<file path="src/rtl/traffic_light_sequencer_if.sv">
// rtl/traffic_light_sequencer_if.sv - Sequencer control/status bundle; ped_req exists only with PED_REQ_EN.
interface traffic_light_sequencer_if #(parameter int TW = 7);
  logic          tick;
  logic          set_mode;
  logic [TW-1:0] time_green;
  logic [TW-1:0] time_yellow;
  logic [TW-1:0] time_red;
  logic [2:0]    alert_time;
`ifdef PED_REQ_EN
  logic          ped_req;
`endif
  logic [2:0]    light;
  logic [TW-1:0] remain;
  logic [3:0]    remain_tens;
  logic [3:0]    remain_ones;
  logic          phase_done;
  logic          fault;

`ifdef PED_REQ_EN
  modport master (
    output tick, set_mode, time_green, time_yellow, time_red, alert_time, ped_req,
    input  light, remain, remain_tens, remain_ones, phase_done, fault
  );
  modport slave (
    input  tick, set_mode, time_green, time_yellow, time_red, alert_time, ped_req,
    output light, remain, remain_tens, remain_ones, phase_done, fault
  );
`else
  modport master (
    output tick, set_mode, time_green, time_yellow, time_red, alert_time,
    input  light, remain, remain_tens, remain_ones, phase_done, fault
  );
  modport slave (
    input  tick, set_mode, time_green, time_yellow, time_red, alert_time,
    output light, remain, remain_tens, remain_ones, phase_done, fault
  );
`endif
endinterface

</file>
<file path="src/rtl/traffic_light_sequencer.sv">
// rtl/traffic_light_sequencer.sv - Green/yellow/red countdown sequencer with blinking-yellow fault mode.
// Optional pedestrian green shortening is enabled by the PED_REQ_EN macro.
module traffic_light_sequencer #(
  parameter int TW = 7
`ifdef PED_REQ_EN
  , parameter logic [TW-1:0] PED_GREEN = 7'd5
`endif
) (
  input logic                      clk,
  input logic                      rst_n,
  traffic_light_sequencer_if.slave bus
);
  typedef enum logic [2:0] {S_SETUP, S_GREEN, S_YELLOW, S_RED, S_FAULT} state_t;

  state_t        r_state;
  logic [2:0]    r_light;
  logic [TW-1:0] r_remain;
  logic          r_phase_done;
  logic          r_fault;
  logic [TW-1:0] r_sh_green;
  logic [TW-1:0] r_sh_yellow;
  logic [TW-1:0] r_sh_red;
  logic          w_bcd_ovf;

  always_ff @(posedge clk or negedge rst_n) begin
    if (!rst_n) begin
      r_state      <= S_SETUP;
      r_light      <= 3'b000;
      r_remain     <= '0;
      r_phase_done <= 1'b0;
      r_fault      <= 1'b0;
      r_sh_green   <= '0;
      r_sh_yellow  <= '0;
      r_sh_red     <= '0;
    end else begin
      r_phase_done <= 1'b0;
      if (bus.set_mode) begin
        r_state  <= S_SETUP;
        r_light  <= 3'b000;
        r_remain <= '0;
        r_fault  <= 1'b0;
      end else begin
        case (r_state)
          S_SETUP: begin
            if (bus.alert_time == 3'b000) begin
              r_state     <= S_GREEN;
              r_sh_green  <= bus.time_green;
              r_sh_yellow <= bus.time_yellow;
              r_sh_red    <= bus.time_red;
              r_remain    <= bus.time_green;
              r_light     <= 3'b001;
            end else begin
              r_state  <= S_FAULT;
              r_light  <= 3'b010;
              r_fault  <= 1'b1;
              r_remain <= '0;
            end
          end
          S_GREEN: begin
`ifdef PED_REQ_EN
            if (bus.ped_req && (r_remain > PED_GREEN)) begin
              r_remain <= PED_GREEN;
            end else
`endif
            if (bus.tick) begin
              // remain==0 is treated like 1 so a zero shadow advances rather than wrapping
              if (r_remain > TW'(1)) begin
                r_remain <= r_remain - TW'(1);
              end else begin
                r_state      <= S_YELLOW;
                r_remain     <= r_sh_yellow;
                r_light      <= 3'b010;
                r_phase_done <= 1'b1;
              end
            end
          end
          S_YELLOW: begin
            if (bus.tick) begin
              if (r_remain > TW'(1)) begin
                r_remain <= r_remain - TW'(1);
              end else begin
                r_state      <= S_RED;
                r_remain     <= r_sh_red;
                r_light      <= 3'b100;
                r_phase_done <= 1'b1;
              end
            end
          end
          S_RED: begin
            if (bus.tick) begin
              if (r_remain > TW'(1)) begin
                r_remain <= r_remain - TW'(1);
              end else begin
                r_state      <= S_GREEN;
                r_remain     <= r_sh_green;
                r_light      <= 3'b001;
                r_phase_done <= 1'b1;
              end
            end
          end
          S_FAULT: begin
            if (bus.tick) begin
              r_light <= r_light ^ 3'b010;
            end
          end
          default: begin
            r_state  <= S_SETUP;
            r_light  <= 3'b000;
            r_remain <= '0;
            r_fault  <= 1'b0;
          end
        endcase
      end
    end
  end

  assign w_bcd_ovf       = (r_remain > TW'(99));
  assign bus.light       = r_light;
  assign bus.remain      = r_remain;
  assign bus.phase_done  = r_phase_done;
  assign bus.fault       = r_fault;
  assign bus.remain_tens = w_bcd_ovf ? 4'hF : 4'(r_remain / TW'(10));
  assign bus.remain_ones = w_bcd_ovf ? 4'hF : 4'(r_remain % TW'(10));
endmodule
</file>
<file path="src/flat_wrapper.sv">
// flat-port wrapper written by rule: the top's interface ports become plain ports
module traffic_light_sequencer_flat 
#(
  parameter int TW = 7

)
  (clk, rst_n, bus_tick, bus_set_mode, bus_time_green, bus_time_yellow, bus_time_red, bus_alert_time, bus_light, bus_remain, bus_remain_tens, bus_remain_ones, bus_phase_done, bus_fault);
  traffic_light_sequencer_if #(.TW(TW)) bus_i ();
  input logic clk;
  input logic rst_n;
  input wire logic [$bits(bus_i.tick)-1:0] bus_tick;
  input wire logic [$bits(bus_i.set_mode)-1:0] bus_set_mode;
  input wire logic [$bits(bus_i.time_green)-1:0] bus_time_green;
  input wire logic [$bits(bus_i.time_yellow)-1:0] bus_time_yellow;
  input wire logic [$bits(bus_i.time_red)-1:0] bus_time_red;
  input wire logic [$bits(bus_i.alert_time)-1:0] bus_alert_time;
  output wire logic [$bits(bus_i.light)-1:0] bus_light;
  output wire logic [$bits(bus_i.remain)-1:0] bus_remain;
  output wire logic [$bits(bus_i.remain_tens)-1:0] bus_remain_tens;
  output wire logic [$bits(bus_i.remain_ones)-1:0] bus_remain_ones;
  output wire logic [$bits(bus_i.phase_done)-1:0] bus_phase_done;
  output wire logic [$bits(bus_i.fault)-1:0] bus_fault;
  assign bus_i.tick = bus_tick;
  assign bus_i.set_mode = bus_set_mode;
  assign bus_i.time_green = bus_time_green;
  assign bus_i.time_yellow = bus_time_yellow;
  assign bus_i.time_red = bus_time_red;
  assign bus_i.alert_time = bus_alert_time;
  assign bus_light = bus_i.light;
  assign bus_remain = bus_i.remain;
  assign bus_remain_tens = bus_i.remain_tens;
  assign bus_remain_ones = bus_i.remain_ones;
  assign bus_phase_done = bus_i.phase_done;
  assign bus_fault = bus_i.fault;
  traffic_light_sequencer #(.TW(TW)) u_core (.clk(clk), .rst_n(rst_n), .bus(bus_i));
endmodule
</file>
<file path="config.mk">
export PLATFORM = ihp-sg13g2
export DESIGN_NAME = traffic_light_sequencer_flat
export DESIGN_NICKNAME = d
export VERILOG_FILES = /design/src/rtl/traffic_light_sequencer_if.sv /design/src/rtl/traffic_light_sequencer.sv /design/src/flat_wrapper.sv
export SDC_FILE = /design/constraint.sdc
export NUM_CORES = 1
export LEC_CHECK = 0
export BUFFER_PORTS_ARGS = -buffer_cell sg13g2_buf_2
export CAP_MARGIN = 0
export CORE_MARGIN = 24
export CORE_UTILIZATION = 57
export CTS_BUF_LIST = sg13g2_buf_16
export DETAILED_ROUTE_END_ITERATION = 10
export MAX_ROUTING_LAYER = Metal4
export PLACE_DENSITY = 0.82
export SLEW_MARGIN = 0
export SYNTH_ARGS = -nofsm -noshare
export SYNTH_HDL_FRONTEND = slang
export SYNTH_SLANG_ARGS = --single-unit
</file>
<file path="constraint.sdc">
create_clock -name clk -period 1.7 [get_ports clk]
set_input_delay 0.34 -clock clk [delete_from_list [all_inputs] [get_ports clk]]
set_output_delay 0.34 -clock clk [all_outputs]
set_load 0.02 [all_outputs]
</file>
==> impl_metrics.toml <==
[floorplan]
fp.dieH_um = 135.8
die_x_um = 135.8
num_tap_cells = 0
core_area_sq_um = 7265
rows = 22
die-area_sq_um = 18430
initial_core_util = 0.6041
io-pin-count = 48

[synthesis]
yosys_register_bits = 36
ys_warn_count = 1
synth_area_per_cell_sq_um = 15.73
synthTopCellsByArea = "dfrbpq_1, mux2_1, o21ai_1, nor2_1, a22oi_1"
ys_types = 29
syn_inst = 279
syn_nets = 307
synth_top_area_share = 0.4019
synth_area_leader_cell = "dfrbpq_1"
syn_area_sq_um = 4389
ys_seq_area_frac = 0.4019

[clocking]
cts.path.max_buffers = 2
h-tree-depth = 3
clkSinkCount = 36
cts_made_buffers = 9
clkTransAtPathRegs_ps = 20
root_buffer = "buf_16"
clock_latency_ps = 160
cts_tree = "built"
postCtsSetupBuffers = 0

[power]
ir_drop_uv = 6445
powerDensity_nw_per_um2 = 530.3
totalPowerFinal_mw = 2.832
p_leak_nw = 159.5

[min_path]
min_path_type = "register to register"

[timing]
report.final.slew_viol_count = 0
setup_violations = 0
slew_headroom = 0.8447
drv_fanout = 0
period_needed_ps = 1606
timing.fmax_mhz = 622.6
period_share = 0.9448
clock_skew_ps = 3.491
worst_pin_slew_ps = 389.3
finalHoldViolCount = 0

[cells_and_area]
syn_to_final_growth_pct = 21.66
diodes = 0
fill_cells = 318
fin_area_sq_um = 5340
final_net_count = 381
drive_gt1_frac = 0.1887

[worst_setup_path]
cp-start-kind = "register"
r2r_slack_ps = 380
max_stage_delay_ps = 250
end_kind = "output port"
cp_data_arrival_time_ps = 1270
worstPathRequired_ps = 1360
crit_path_frequent_cell = "o21ai_1"
critPathMaxFanout = 8
crit_chain = "buf_1, nor2b_1, mux2_1, o21ai_1, o21ai_1, a221oi_1, buf_2"
worst_path_max_delay_cell = "dfrbpq_1"
criticalPathCategory = "register to output port"

[global_routing]
overflow = 0
grt_pass1_vias = 2401
grt_max_degree = 9
grt_pass1_wl_mm = 14.86
grt_usage = 0.09975
antenna_found_initial = 0

[route]
wire_per_inst_um = 26.42
drtIter0Drc = 181
dr.pass1.iters = 4
wl_mm = 9.379
vias = 2398
post-route-drc-count = 0
drt-vias-per-instance = 6.755
ant_nets = 0

[place]
portBuffers = 47
gp_congestion = 0.5957
post-dp-hpwl_mm = 7.360
place_area_sq_um = 4897

[run]
maxCapViolations = 0

[run_status]
outcome = "finished, final reports clean"
## area by class of cell
cell class | count | area [sq um] | area share
Clock inverter | 4 | 21.77 | 0.004077
Timing Repair Buffer | 88 | 734.8 | 0.1376
Multi-Input combinational cell | 205 | 2341 | 0.4383
Sequential cell | 36 | 1764 | 0.3303
Inverter | 13 | 70.76 | 0.01325
Clock buffer | 9 | 408.2 | 0.07645
## critical path: cells and delay by family, from the launching register on
kind	cells	cell delay (ps)
simple gates	1	110
buf+inv	2	300
mux	1	140
compound gates	3	320
flops	1	250
## logic make-up after synthesis
kind of cell    synth area share
simple gates              0.1848
flops                     0.4019
xor+xnor                0.003308
buf+inv                  0.06615
mux                       0.1575
compound gates            0.1863
## through the flow
stage / setup WS [ps] / TNS, ps / std cells / utilization / hold slack [ps]
global route: -2.981 / -2.981 / 355 / 0.7350 / 304.5
floorplan: 267.8 / 0 / 279 / - / 291.3
global placement: 234.3 / 0 / 342 / 0.6741 / 298.9
detailed placement: 225.6 / 0 / 342 / 0.6741 / 311.2
finish: 93.88 / 0 / 355 / 0.7350 / 316.8
CTS: 65.92 / 0 / 355 / 0.7333 / 309.1
## layout by cell type (no fill, tap or decap), drive strengths merged, types with 2 or more instances in the layout
cell type	synthesis	layout
mux2	36	36
nand3	10	10
buf	25	97
a21o	10	10
nor2	28	28
nand2	9	9
nand2b	5	5
nor2b	6	6
nor4	7	7
a221oi	10	10
and2	2	2
inv	13	17
a22oi	16	16
o21ai	22	22
nor3	12	12
dfrbpq	36	36
or2	4	4
or3	5	5
a21oi	19	19
## cells in the mapped netlist (all sizes together)
cell,number
inv,13
or2,4
nand2b,5
o21ai,22
nor4,7
a21o,10
a21oi,19
dfrbpq,36
nand2,9
and2,2
nor3,12
nand3,10
xnor2,1
a221oi,10
and4,1
or3,5
mux4,1
nor2b,6
mux2,36
nor2,28
nand3b,1
buf,25
a22oi,16
## path summary, 6_finish.rpt
| kind | start | endpoint | cells after the start |
|---|---|---|---|
| setup / recovery | u_core.bus.remain[1]$_DFFE_PN0P_ | bus_remain_ones[2] | 7 |
| hold / removal | u_core.bus.light[0]$_DFFE_PN0P_ | u_core.bus.light[0]$_DFFE_PN0P_ | 1 |
| setup reg to reg | u_core.r_state[1]$_DFFE_PN0P_ | u_core.bus.remain[4]$_DFFE_PN0P_ | 6 |
| hold reg to reg | u_core.bus.light[0]$_DFFE_PN0P_ | u_core.bus.light[0]$_DFFE_PN0P_ | 1 |
| max in group asynchronous | rst_n | u_core.r_state[2]$_DFFE_PN0P_ | 3 |
| min in group asynchronous | rst_n | u_core.r_sh_yellow[3]$_DFFE_PN0P_ | 1 |
## timing repair
item / in CTS / in global routing
hold endpoints to repair: 0 / 0
hold buffers: 0 / 0
gates resized for setup: 0 / 5
endpoints found under the setup margin: 0 / 2
## registers in the layout (all words and copies together) (netlist names)
name / count
u_core.r_sh_yellow: 7
u_core.r_sh_red: 7
u_core.r_state: 3
u_core.bus.remain: 7
u_core.bus.fault: 1
u_core.r_sh_green: 7
u_core.bus.phase_done: 1
u_core.bus.light: 3
## routing by layer
layer,part of all wire,wire [um],vias up,track usage
Metal2,0.51,4813,1099,0.1901
Metal5,0,0,-,-
Metal1,-,-,1197,-
Metal4,0.061,568,0,0.0002545
Metal3,0.43,3997,102,0.1068
## where the power goes
| group | switching, mW | total, mW | internal, mW |
|---|---|---|---|
| sequential | 0.0657 | 1.41 | 1.34 |
| clock | 0.273 | 1.05 | 0.774 |
| combinational | 0.185 | 0.376 | 0.190 |
| total | 0.524 | 2.83 | 2.31 |
Note: power is estimated with default switching activity, not from simulation.
